`src/rtl/digest_unpacker_if.sv`:
```
// Handshake bundle between f_permutation, the digest unpacker and the
// shared-secret memory writer. master = environment side, slave = unpacker.
interface digest_unpacker_if #(
   parameter int m      = 79,
   parameter int digit  = 3,
   parameter int ADDR_W = 2
);
   localparam int W = m * digit;

   logic [575:0]        in;
   logic                in_valid;
   logic                in_ready;
   logic [W-1:0]        out;
   logic                out_valid;
   logic                out_ack;
   logic [ADDR_W-1:0]   out_addr;
   logic                out_last;
   logic                done;

   modport master (
      output in, in_valid, out_ack,
      input  in_ready, out, out_valid, out_addr, out_last, done
   );

   modport slave (
      input  in, in_valid, out_ack,
      output in_ready, out, out_valid, out_addr, out_last, done
   );
endinterface

```
`src/rtl/digest_unpacker.sv`:
```
// Captures the top OUT_BITS of a 576-bit rate block and streams them out
// MSB-first as NUM_WORDS words of m*digit bits with address and last flag.
module digest_unpacker #(
   parameter int m         = 79,
   parameter int digit     = 3,
   parameter int OUT_BITS  = 512,
   parameter int NUM_WORDS = 3,
   parameter int ADDR_W    = 2
) (
   input  logic             clk,
   input  logic             rst,
   digest_unpacker_if.slave bus
);
   localparam int W    = m * digit;
   localparam int SR_W = NUM_WORDS * W;
   localparam int PADZ = SR_W - OUT_BITS;
   localparam logic [ADDR_W-1:0] LAST_ADDR = ADDR_W'(NUM_WORDS - 1);

   if (OUT_BITS > 576 || OUT_BITS < 1) begin : g_bad_out_bits
      $error("digest_unpacker: OUT_BITS must be in 1..576");
   end
   if (NUM_WORDS != (OUT_BITS + W - 1) / W) begin : g_bad_num_words
      $error("digest_unpacker: NUM_WORDS must equal ceil(OUT_BITS/W)");
   end
   if ((1 << ADDR_W) < NUM_WORDS) begin : g_bad_addr_w
      $error("digest_unpacker: ADDR_W too narrow for NUM_WORDS");
   end

   typedef enum logic [0:0] {IDLE, EMIT} state_t;

   state_t              state_q, state_d;
   logic [SR_W-1:0]     sreg_q, sreg_d;
   logic [ADDR_W-1:0]   addr_q, addr_d;
   logic                done_q, done_d;

   logic                capture;
   logic                word_taken;

   // Capacity/pad tail of the rate block is intentionally dropped.
   if (OUT_BITS < 576) begin : g_tail
      logic unused_tail;
      assign unused_tail = ^bus.in[575-OUT_BITS:0];
   end

   assign capture    = (state_q == IDLE) && bus.in_valid;
   assign word_taken = (state_q == EMIT) && bus.out_ack;

   always_comb begin
      state_d = state_q;
      sreg_d  = sreg_q;
      addr_d  = addr_q;
      done_d  = 1'b0;
      if (capture) begin
         state_d = EMIT;
         sreg_d  = {bus.in[575 -: OUT_BITS], {PADZ{1'b0}}};
         addr_d  = '0;
      end else if (word_taken) begin
         if (addr_q == LAST_ADDR) begin
            state_d = IDLE;
            addr_d  = '0;
            done_d  = 1'b1;
         end else begin
            sreg_d  = {sreg_q[SR_W-W-1:0], {W{1'b0}}};
            addr_d  = addr_q + 1'b1;
         end
      end
   end

   always_ff @(posedge clk or posedge rst) begin
      if (rst) begin
         state_q <= IDLE;
         sreg_q  <= '0;
         addr_q  <= '0;
         done_q  <= 1'b0;
      end else begin
         state_q <= state_d;
         sreg_q  <= sreg_d;
         addr_q  <= addr_d;
         done_q  <= done_d;
      end
   end

   assign bus.in_ready  = (state_q == IDLE);
   assign bus.out_valid = (state_q == EMIT);
   assign bus.out       = sreg_q[SR_W-1 -: W];
   assign bus.out_addr  = addr_q;
   assign bus.out_last  = (state_q == EMIT) && (addr_q == LAST_ADDR);
   assign bus.done      = done_q;
endmodule

```
`src/flat_wrapper.sv`:
```
// flat-port wrapper written by rule: the top's interface ports become plain ports
module digest_unpacker_flat 
#(
   parameter int m         = 79,
   parameter int digit     = 3,
   parameter int OUT_BITS  = 512,
   parameter int NUM_WORDS = 3,
   parameter int ADDR_W    = 2
)
  (clk, rst, bus_in, bus_in_valid, bus_out_ack, bus_in_ready, bus_out, bus_out_valid, bus_out_addr, bus_out_last, bus_done);
  digest_unpacker_if #(.m(m), .digit(digit), .ADDR_W(ADDR_W)) bus_i ();
  input  logic clk;
  input  logic rst;
  input wire logic [$bits(bus_i.in)-1:0] bus_in;
  input wire logic [$bits(bus_i.in_valid)-1:0] bus_in_valid;
  input wire logic [$bits(bus_i.out_ack)-1:0] bus_out_ack;
  output wire logic [$bits(bus_i.in_ready)-1:0] bus_in_ready;
  output wire logic [$bits(bus_i.out)-1:0] bus_out;
  output wire logic [$bits(bus_i.out_valid)-1:0] bus_out_valid;
  output wire logic [$bits(bus_i.out_addr)-1:0] bus_out_addr;
  output wire logic [$bits(bus_i.out_last)-1:0] bus_out_last;
  output wire logic [$bits(bus_i.done)-1:0] bus_done;
  assign bus_i.in = bus_in;
  assign bus_i.in_valid = bus_in_valid;
  assign bus_i.out_ack = bus_out_ack;
  assign bus_in_ready = bus_i.in_ready;
  assign bus_out = bus_i.out;
  assign bus_out_valid = bus_i.out_valid;
  assign bus_out_addr = bus_i.out_addr;
  assign bus_out_last = bus_i.out_last;
  assign bus_done = bus_i.done;
  digest_unpacker #(.m(m), .digit(digit), .OUT_BITS(OUT_BITS), .NUM_WORDS(NUM_WORDS), .ADDR_W(ADDR_W)) u_core (.clk(clk), .rst(rst), .bus(bus_i));
endmodule
```
`config.mk`:
```
export PLATFORM = ihp-sg13g2
export DESIGN_NAME = digest_unpacker_flat
export DESIGN_NICKNAME = d
export VERILOG_FILES = /design/src/rtl/digest_unpacker_if.sv /design/src/rtl/digest_unpacker.sv /design/src/flat_wrapper.sv
export SDC_FILE = /design/constraint.sdc
export NUM_CORES = 1
export LEC_CHECK = 0
export ABC_CLOCK_PERIOD_IN_PS = 11900
export CAP_MARGIN = 15
export CORE_UTILIZATION = 56
export DETAILED_ROUTE_END_ITERATION = 16
export DONT_BUFFER_PORTS = 1
export PLACE_DENSITY = 0.78
export SYNTH_ARGS = -nofsm -noshare
export SYNTH_HDL_FRONTEND = slang
export SYNTH_SLANG_ARGS = --single-unit
```
`constraint.sdc`:
```
create_clock -name clk -period 11.9 [get_ports clk]
set_input_delay 2.975 -clock clk [delete_from_list [all_inputs] [get_ports clk]]
set_output_delay 2.975 -clock clk [all_outputs]
set_load 0.1 [all_outputs]
```
==> flow_summary.json, run 1 <==
{
  "rsz0062_at_grt": "no",
  "die_h_um": 319,
  "cts-buffers-inserted": 82,
  "num_vias": 14700,
  "antenna_cells": 0,
  "p_switching_mw": 1.82,
  "metal2_length_um": 46700,
  "grt_use_total": 0.113,
  "p_leak_nw": 2390,
  "setup_viol": 0,
  "drv_fanout": 1,
  "hp-start": "u_core.sreg_q[341]$_DFFE_PP0P_",
  "critPathLaunch": "bus_out_ack",
  "grt_pass1_wl_um": 130000,
  "tightest_slew_ps": 549,
  "cp-end-kind": "flop",
  "synth_nets": 2731,
  "max_slew_margin": 0.781,
  "slew_viol_final": 0,
  "timing.clock.skew_ps": 5.52,
  "post-route-min-period_ps": 5280,
  "clk_latency_ps": 320,
  "whs_ps": 295,
  "drt_iter0_drc": 781,
  "setup_slack_ps": 6620,
  "postCtsSetupBuffers": 0,
  "crit_required_ps": 12100,
  "vdd_ir_drop_max_uv": 2840,
  "start_util": 0.569,
  "routabilityCongestion": 0.627,
  "clk_pin_slew_ps": 20,
  "fin_setup_tns_ps": 0,
  "rows": 74,
  "synth_seq_cells": 516,
  "dr_wl_metal3_um": 42100,
  "p_clk_frac": 0.262,
  "sw_frac_of_total": 0.277,
  "cts_resized": 0,
  "synth.avg_cell_area_sq_um": 21.0,
  "synth-seq-area-share": 0.561,
  "cts_hold_buf": 0,
  "dr.pass1.iters": 4,
  "synthCells": 2151,
  "p_int_mw": 4.77,
  "power.density_nw_per_um2": 141,
  "synth.distinct_cells": 18,
  "p_seq_frac": 0.574,
  "drive_above_1_share": 0.0462,
  "placement.io_buffers": 0,
  "pre_cts_ws_ps": 6350,
  "clock_sink_count": 516,
  "routed.top_layer": "Metal5",
  "period_share": 0.443,
  "wl_um": 91100,
  "synthTopCellsByCount": "mux2_1, dfrbpq_1, inv_1, o21ai_1",
  "hp-class": "flop to flop",
  "r2r_start": "u_core.bus.out_valid$_DFFE_PP0P_",
  "max_freq_mhz": 189,
  "synth_area_leaders": "dfrbpq_1, mux2_1, o21ai_1",
  "die_area_sq_um": 102000,
  "final_antenna_net_count": 0,
  "via_per_inst": 6.83,
  "mappedNetlistArea_sq_um": 45100,
  "yosysTopAreaCell": "dfrbpq_1",
  "synthFlopType": "dfrbpq_1",
  "crit_path_start_kind": "primary input",
  "cts_tree": "done",
  "die_w_um": 319,
  "core-area_sq_um": 79200,
  "grt_overflow": 0,
  "final_hold_viol_count": 0,
  "cp.arrival_ps": 5470,
  "wl_metal4_um": 2270,
  "critPathMaxFanout": 8,
  "netlist.area_leader.share": 0.561,
  "drv_cap": 0,
  "pwr-share-comb": 0.164,
  "critPathKind": "primary input to flop",
  "drc_errors": 0,
  "yosysMostFrequentCell": "mux2_1",
  "grt_pass1_vias": 15400,
  "pin_count": 823,
  "status": "finished, violations left",
  "cts.path.max_buffers": 3,
  "htreeDepth": 4,
  "n_tap_cell": 0,
  "cts-root-buf": "buf_16",
  "violations": "max-fanout violations",
  "yosysWarnings": 1,
  "antenna_found_initial": 0,
  "hpwl_um": 73900,
  "drt-wirelength-per-cell_um": 42.5,
  "syn_to_final_growth_pct": 3.83,
  "final_nets": 2711,
  "grt_max_degree": 17
}
worst paths after layout:
path                                                  end  slack [ps]  cells after the start
max                        u_core.sreg_q[548]$_DFFE_PP0P_        6620                     13
min                        u_core.sreg_q[341]$_DFFE_PP0P_         300                      2
max reg2reg                u_core.sreg_q[548]$_DFFE_PP0P_        8640                     13
min reg2reg                u_core.sreg_q[341]$_DFFE_PP0P_         300                      2
max in group asynchronous  u_core.sreg_q[212]$_DFFE_PP0P_        7090                     10
min in group asynchronous  u_core.sreg_q[561]$_DFFE_PP0P_        3080                      2
power by group through the flow:
| stage | logic [mW] | registers, mW | clock network [mW] |
|---|---|---|---|
| 2_1_floorplan | 1.80 | 3.17 | 0 |
| 3_3_place_gp | 1.03 | 3.79 | 0 |
| 3_5_place_dp | 1.06 | 3.80 | 0 |
| 4_1_cts | 1.08 | 3.79 | 1.73 |
| 5_1_grt | 1.17 | 3.82 | 1.79 |
| 6_report | 1.08 | 3.78 | 1.73 |
placed cells by master (no fill, tap or decap):
cell	Yosys	final
a21o_1	2	2
mux2_1	551	551
nor2b_1	2	2
a21oi_1	1	1
nand2b_1	1	1
dfrbpq_1	516	516
inv_4	0	1
nor3_1	1	1
nand2_1	237	237
o21ai_1	238	238
and2_1	1	1
nor2_1	3	3
inv_1	242	242
nand2_2	1	1
buf_1	237	251
buf_16	10	97
sequential cells by signal, indices dropped and copies added, names as in the netlist:
register              flops
u_core.bus.done           1
u_core.bus.out_addr       2
u_core.bus.out_valid      1
u_core.sreg_q           512
routing by layer:
layer,track usage,up-vias
Metal5,0.000303,-
Metal4,0.00277,6
Metal3,0.187,284
Metal2,0.271,7133
Metal1,-,7231
logic make-up after synthesis:
family | after synthesis | synth area share
mux | 551 | 0.222
flops | 516 | 0.561
simple gates | 246 | 0.0399
buf+inv | 597 | 0.129
compound gates | 241 | 0.0486
cell type report:
cell class                      count  area [sq um]
Timing Repair Buffer              251          1820
Clock buffer                       97          4400
Inverter                          242          1320
Fill cell                        3667         32400
Multi-Input combinational cell   1038         14000
Clock inverter                      1          10.9
Sequential cell                   516         25300
worst max-delay path, cell delays in order:
cell and delay (ps):
nand2_2 60, o21ai_1 290, buf_1 210, buf_1 200
buf_1 160, buf_1 170, buf_1 160, buf_1 210
buf_1 250, buf_1 220, buf_1 180, buf_1 180
mux2_1 190
through the flow:
| stage | util | power (mW) | cells | instance area [sq um] |
|---|---|---|---|---|
| finish | 0.591 | 6.59 | 2145 | 46800 |
| global route | 0.591 | 6.78 | 2145 | 46800 |
| CTS | 0.591 | 6.59 | 2145 | 46800 |
| detailed placement | 0.535 | 4.87 | 2047 | 42400 |
| global placement | 0.535 | 4.82 | 2047 | 42400 |
| floorplan | - | 4.97 | 2151 | 45100 |
Power figures use the tool's default switching activity.
==> run 2, diff against run 1 <==
--- a/config.mk
+++ b/config.mk
@@ -5,12 +5,12 @@
 export SDC_FILE = /design/constraint.sdc
 export NUM_CORES = 1
 export LEC_CHECK = 0
-export ABC_CLOCK_PERIOD_IN_PS = 11900
+export ABC_CLOCK_PERIOD_IN_PS = 5200
 export CAP_MARGIN = 15
-export CORE_UTILIZATION = 56
+export CORE_UTILIZATION = 62
 export DETAILED_ROUTE_END_ITERATION = 16
 export DONT_BUFFER_PORTS = 1
-export PLACE_DENSITY = 0.78
+export PLACE_DENSITY = 0.82
 export SYNTH_ARGS = -nofsm -noshare
 export SYNTH_HDL_FRONTEND = slang
 export SYNTH_SLANG_ARGS = --single-unit
==> constraint.sdc (replaced) <==
create_clock -name clk -period 5.2 [get_ports clk]
set_input_delay 1.3 -clock clk [delete_from_list [all_inputs] [get_ports clk]]
set_output_delay 1.3 -clock clk [all_outputs]
set_load 0.1 [all_outputs]
==> run 2 against run 1 <==
- the run still ends with max-fanout violations unresolved
- critical path depth is 11 lower
- die area is 8.6% lower
- via count is 0.13% higher
- combinational power is 130% higher
- flip-flop and latch count stayed put
- non-clock buffer count is 8 higher
- sequential share of layout area is 0.073 points lower
- hold slack hardly changed
- largest power group unchanged
==> flow_summary.json, run 2 (same netlist as run 1, synthesis figures left out) <==
{
  "power_mw": 15.1,
  "cts_tree": "done",
  "drv_cap": 0,
  "clk_latency_ps": 410,
  "rows": 70,
  "cts-root-buf": "buf_8",
  "timing.clock.skew_ps": 5.61,
  "n_tap_cell": 0,
  "setup_viol": 0,
  "final_antenna_net_count": 0,
  "via_per_inst": 6.82,
  "critPathLaunch": "u_core.bus.out_addr[1]$_DFFE_PP0P_",
  "clk_pin_slew_ps": 20,
  "max_slew_margin": 0.767,
  "drive_above_1_share": 0.0483,
  "htreeDepth": 4,
  "p_leak_nw": 1910,
  "hp-class": "flop to flop",
  "largest_reg_flops": 512,
  "postCtsSetupBuffers": 0,
  "routabilityCongestion": 0.625,
  "antenna_cells": 0,
  "hpwl_um": 73400,
  "r2r_start": "u_core.bus.out_valid$_DFFE_PP0P_",
  "cts.path.max_buffers": 3,
  "start_util": 0.633,
  "dr_wl_metal3_um": 42300,
  "largest_register": "u_core.sreg_q",
  "metal2_length_um": 46600,
  "tightest_slew_ps": 584,
  "critPathKind": "flop to output pin",
  "antenna_found_initial": 0,
  "slew_viol_final": 0,
  "cp-end-kind": "output pin",
  "pin_count": 823,
  "drt_iter0_drc": 833,
  "max_freq_mhz": 345,
  "cp_cell_sequence": "nor2b_1 > and2_1",
  "fin_setup_tns_ps": 0,
  "wl_um": 91600,
  "post-route-min-period_ps": 2900,
  "final_hold_viol_count": 0,
  "r2r_slack_ps": 2570,
  "critPathMaxFanout": 4,
  "final_nets": 2719,
  "grt_pass1_wl_um": 131000,
  "violations": "max-fanout violations",
  "layout_common_cells": "mux2_1, dfrbpq_1, buf_1",
  "rsz0062_at_grt": "no",
  "crit_path_start_kind": "flop",
  "placement.io_buffers": 0,
  "r2r_cells": 9,
  "drt-wirelength-per-cell_um": 42.5,
  "endpoint": "bus_out_last",
  "clock_sink_count": 516,
  "status": "finished, violations left",
  "vdd_ir_drop_max_uv": 4130,
  "grt_max_degree": 17,
  "core-area_sq_um": 71300,
  "wl_metal4_um": 2680,
  "rr_endpoint": "u_core.sreg_q[562]$_DFFE_PP0P_",
  "die_area_sq_um": 92800,
  "drv_fanout": 1,
  "syn_to_final_growth_pct": 3.97,
  "num_vias": 14700,
  "cts_resized": 0,
  "period_share": 0.557,
  "die_w_um": 305,
  "layout_commonest_cell": "mux2_1",
  "die_h_um": 305,
  "grt_use_total": 0.125,
  "cp.arrival_ps": 1600,
  "grt_overflow": 0,
  "grt_pass1_vias": 15200,
  "drc_errors": 0,
  "critPathSlowestCell": "dfrbpq_1",
  "power.density_nw_per_um2": 322,
  "cts_hold_buf": 0,
  "slowest_delay_ps": 520,
  "dr.pass1.iters": 5,
  "cts-buffers-inserted": 82,
  "crit_required_ps": 3900
}
-- run 2: worst max-delay path, delay by kind of cell (launching register included) --
kind / cells / cell delay (ps)
AND/OR/NAND/NOR: 2 / 660
flip-flops: 1 / 520
-- run 2: worst min-delay path by stage --
stage                                              start                        endpoint  slack, ps  depth (start not counted)
after floorplan           u_core.sreg_q[429]$_DFFE_PP0P_  u_core.sreg_q[429]$_DFFE_PP0P_        280                          2
after global placement    u_core.sreg_q[341]$_DFFE_PP0P_  u_core.sreg_q[341]$_DFFE_PP0P_        290                          2
after detailed placement  u_core.sreg_q[342]$_DFFE_PP0P_  u_core.sreg_q[342]$_DFFE_PP0P_        290                          2
after CTS                 u_core.sreg_q[403]$_DFFE_PP0P_  u_core.sreg_q[403]$_DFFE_PP0P_        300                          2
after global routing      u_core.sreg_q[342]$_DFFE_PP0P_  u_core.sreg_q[342]$_DFFE_PP0P_        300                          2
final                     u_core.sreg_q[199]$_DFFE_PP0P_  u_core.sreg_q[199]$_DFFE_PP0P_        290                          2
-- run 2: through the flow --
| step | util | setup slack (ps) | hold WS (ps) | cells | instance area, sq um |
|---|---|---|---|---|---|
| after global placement | 0.596 | 2020 | 286 | 2055 | 42500 |
| after floorplan | - | 1480 | 276 | 2151 | 45100 |
| after detailed placement | 0.596 | 1940 | 289 | 2055 | 42500 |
| final | 0.658 | 2300 | 295 | 2153 | 46900 |
| after global routing | 0.658 | 2220 | 304 | 2153 | 46900 |
| after CTS | 0.658 | 2270 | 297 | 2153 | 46900 |
-- run 2: layout make-up --
| cell class | instances | area (sq um) |
|---|---|---|
| multi-input cells | 1038 | 14000 |
| inverters | 242 | 1320 |
| clock inverters | 1 | 10.9 |
| fillers | 2965 | 24400 |
| clock buffers | 97 | 4380 |
| flip-flops and latches | 516 | 25300 |
| repair buffers | 259 | 1900 |
-- run 2: layer usage --
metal / GRT usage / part of all wire
Metal5: 0 / 0
Metal4: 0.00311 / 0.029
Metal3: 0.204 / 0.46
Metal2: 0.302 / 0.51
-- run 2: power by group --
part | internal [mW] | switching (mW)
combinational | 1.40 | 1.11
sequential | 6.81 | 1.84
clock | 2.69 | 1.24
==> run 3, diff against run 2 <==
--- a/config.mk
+++ b/config.mk
@@ -5,7 +5,7 @@
 export SDC_FILE = /design/constraint.sdc
 export NUM_CORES = 1
 export LEC_CHECK = 0
-export ABC_CLOCK_PERIOD_IN_PS = 5200
+export ABC_CLOCK_PERIOD_IN_PS = 2800
 export CAP_MARGIN = 15
 export CORE_UTILIZATION = 62
 export DETAILED_ROUTE_END_ITERATION = 16
==> constraint.sdc (replaced) <==
create_clock -name clk -period 2.8 [get_ports clk]
set_input_delay 0.7 -clock clk [delete_from_list [all_inputs] [get_ports clk]]
set_output_delay 0.7 -clock clk [all_outputs]
set_load 0.1 [all_outputs]
==> run 3 against run 2 <==
- the run still ends with max-fanout violations unresolved
- critical path type unchanged
- cell count rose by 1.1%
- largest power group unchanged
- sequential share of layout area fell by 0.26 points
- critical path depth fell by 1
- non-clock buffer count rose by 24
- die area did not move
- combinational power rose by 91%
- setup slack got worse by 1800 ps
- via count rose by 2.6%
==> flow_summary.json, run 3 (same netlist as run 1, synthesis figures left out) <==
{
  "crit_path_start_kind": "flop",
  "antenna_found_initial": 0,
  "r2r_slack_ps": 700,
  "p_leak_nw": 1900,
  "slowest_delay_ps": 580,
  "layout_commonest_cell": "mux2_1",
  "path_buf_inv": 1,
  "timing.clock.skew_ps": 8.70,
  "critPathKind": "flop to output pin",
  "num_vias": 15100,
  "grt_max_degree": 17,
  "layout_common_cells": "mux2_1, dfrbpq_1, buf_1",
  "final_cells": 2177,
  "rsz0062_at_grt": "no",
  "max_slew_margin": 0.767,
  "grt_overflow": 0,
  "crit_family": "buffers and inverters",
  "post-route-util": 0.661,
  "max_freq_mhz": 444,
  "cts.path.max_buffers": 3,
  "postCtsSetupBuffers": 0,
  "antenna_cells": 0,
  "cts_resized": 0,
  "clk_pin_slew_ps": 20,
  "final_antenna_net_count": 0,
  "n_tap_cell": 0,
  "cp.arrival_ps": 1550,
  "clk_latency_ps": 420,
  "core-area_sq_um": 71300,
  "largest_reg_flops": 512,
  "drv_fanout": 1,
  "die_h_um": 305,
  "cp-end-kind": "output pin",
  "fin_setup_tns_ps": 0,
  "crit_required_ps": 2100,
  "final_hold_viol_count": 0,
  "critPathMaxFanout": 7,
  "period_share": 0.805,
  "syn_to_final_growth_pct": 4.48,
  "routabilityCongestion": 0.619,
  "endpoint": "bus_in_ready",
  "status": "finished, violations left",
  "r2r_cells": 7,
  "cts_tree": "done",
  "power_mw": 28.2,
  "post-route-min-period_ps": 2250,
  "grt_use_total": 0.126,
  "dr.pass1.iters": 5,
  "clock_sink_count": 516,
  "rr_endpoint": "u_core.sreg_q[560]$_DFFE_PP0P_",
  "cts-buffers-inserted": 82,
  "slew_viol_final": 0,
  "drc_errors": 0,
  "hp-start": "u_core.sreg_q[311]$_DFFE_PP0P_",
  "critPathLaunch": "u_core.bus.out_valid$_DFFE_PP0P_",
  "fill_cells": 2948,
  "cts_hold_buf": 0,
  "largest_register": "u_core.sreg_q",
  "die_w_um": 305,
  "seqCellArea_sq_um": 25300,
  "dp_cells": 2079,
  "via_per_inst": 6.92,
  "tightest_slew_ps": 585,
  "critPathSlowestCell": "inv_1",
  "power.density_nw_per_um2": 598,
  "setup_viol": 0,
  "final_nets": 2743,
  "wl_um": 93400,
  "cp_cell_sequence": "inv_1",
  "r2r_start": "u_core.bus.out_valid$_DFFE_PP0P_",
  "drt_iter0_drc": 979,
  "die_area_sq_um": 92800,
  "cts-root-buf": "buf_8",
  "start_util": 0.633,
  "rows": 70,
  "hpwl_um": 74500,
  "drv_cap": 0,
  "vdd_ir_drop_max_uv": 9710,
  "multi_input_area_sq_um": 14000,
  "path_depth": 1,
  "drive_above_1_share": 0.0574,
  "hp-class": "flop to flop",
  "grt_pass1_vias": 15300,
  "htreeDepth": 4,
  "pin_count": 823,
  "placement.io_buffers": 0,
  "drt-wirelength-per-cell_um": 42.9,
  "violations": "max-fanout violations",
  "grt_pass1_wl_um": 132000
}
-- run 3: cell count changes in the layout (fill, tap and decap cells not counted), sizes merged --
| cell | delta |
|---|---|
| buf | +24 |
-- run 3: layout make-up --
cell class / count / area share
clock buffer: 97 / 0.0929
clock inverter: 1 / 0.000231
inverter: 242 / 0.0282
multi-input combinational: 1038 / 0.297
sequential: 516 / 0.537
timing repair buffer: 283 / 0.0451
-- run 3: worst min path at each step --
stage	end	slack, ps	depth (start not counted)
2_1_floorplan	u_core.sreg_q[429]$_DFFE_PP0P_	280	2
3_3_place_gp	u_core.sreg_q[403]$_DFFE_PP0P_	290	2
3_5_place_dp	u_core.sreg_q[423]$_DFFE_PP0P_	290	2
4_1_cts	u_core.sreg_q[199]$_DFFE_PP0P_	300	2
5_1_grt	u_core.sreg_q[323]$_DFFE_PP0P_	300	2
6_report	u_core.sreg_q[311]$_DFFE_PP0P_	300	2
-- run 3: worst register-to-register path, stage delays in order, from the launching register on --
cell and delay, ps:
dfrbpq_1 550, nand2_2 150, o21ai_1 230, buf_4 210, buf_1 200, buf_2 170, buf_1 240, mux2_1 220
-- run 3: stage by stage --
step / worst slack (ps) / area [sq um] / hold slack [ps]
after floorplan: 758 / 45100 / 276
after global placement: 707 / 42700 / 285
after detailed placement: 671 / 42700 / 288
after CTS: 512 / 47100 / 297
after global routing: 478 / 47100 / 302
final: 547 / 47100 / 296
-- run 3: power breakdown --
part	total [mW]	switching, mW	internal [mW]
sequential	16.0	3.38	12.7
combinational	4.79	2.15	2.65
clock	7.32	2.32	5.00
-- run 3: routing by layer --
layer,share of wire,track usage,wire [um],up-vias
Metal1,-,-,-,7295
Metal2,0.51,0.309,47500,7345
Metal3,0.46,0.205,42800,413
Metal4,0.032,0.00247,3020,6
Metal5,0.00015,0,14,-
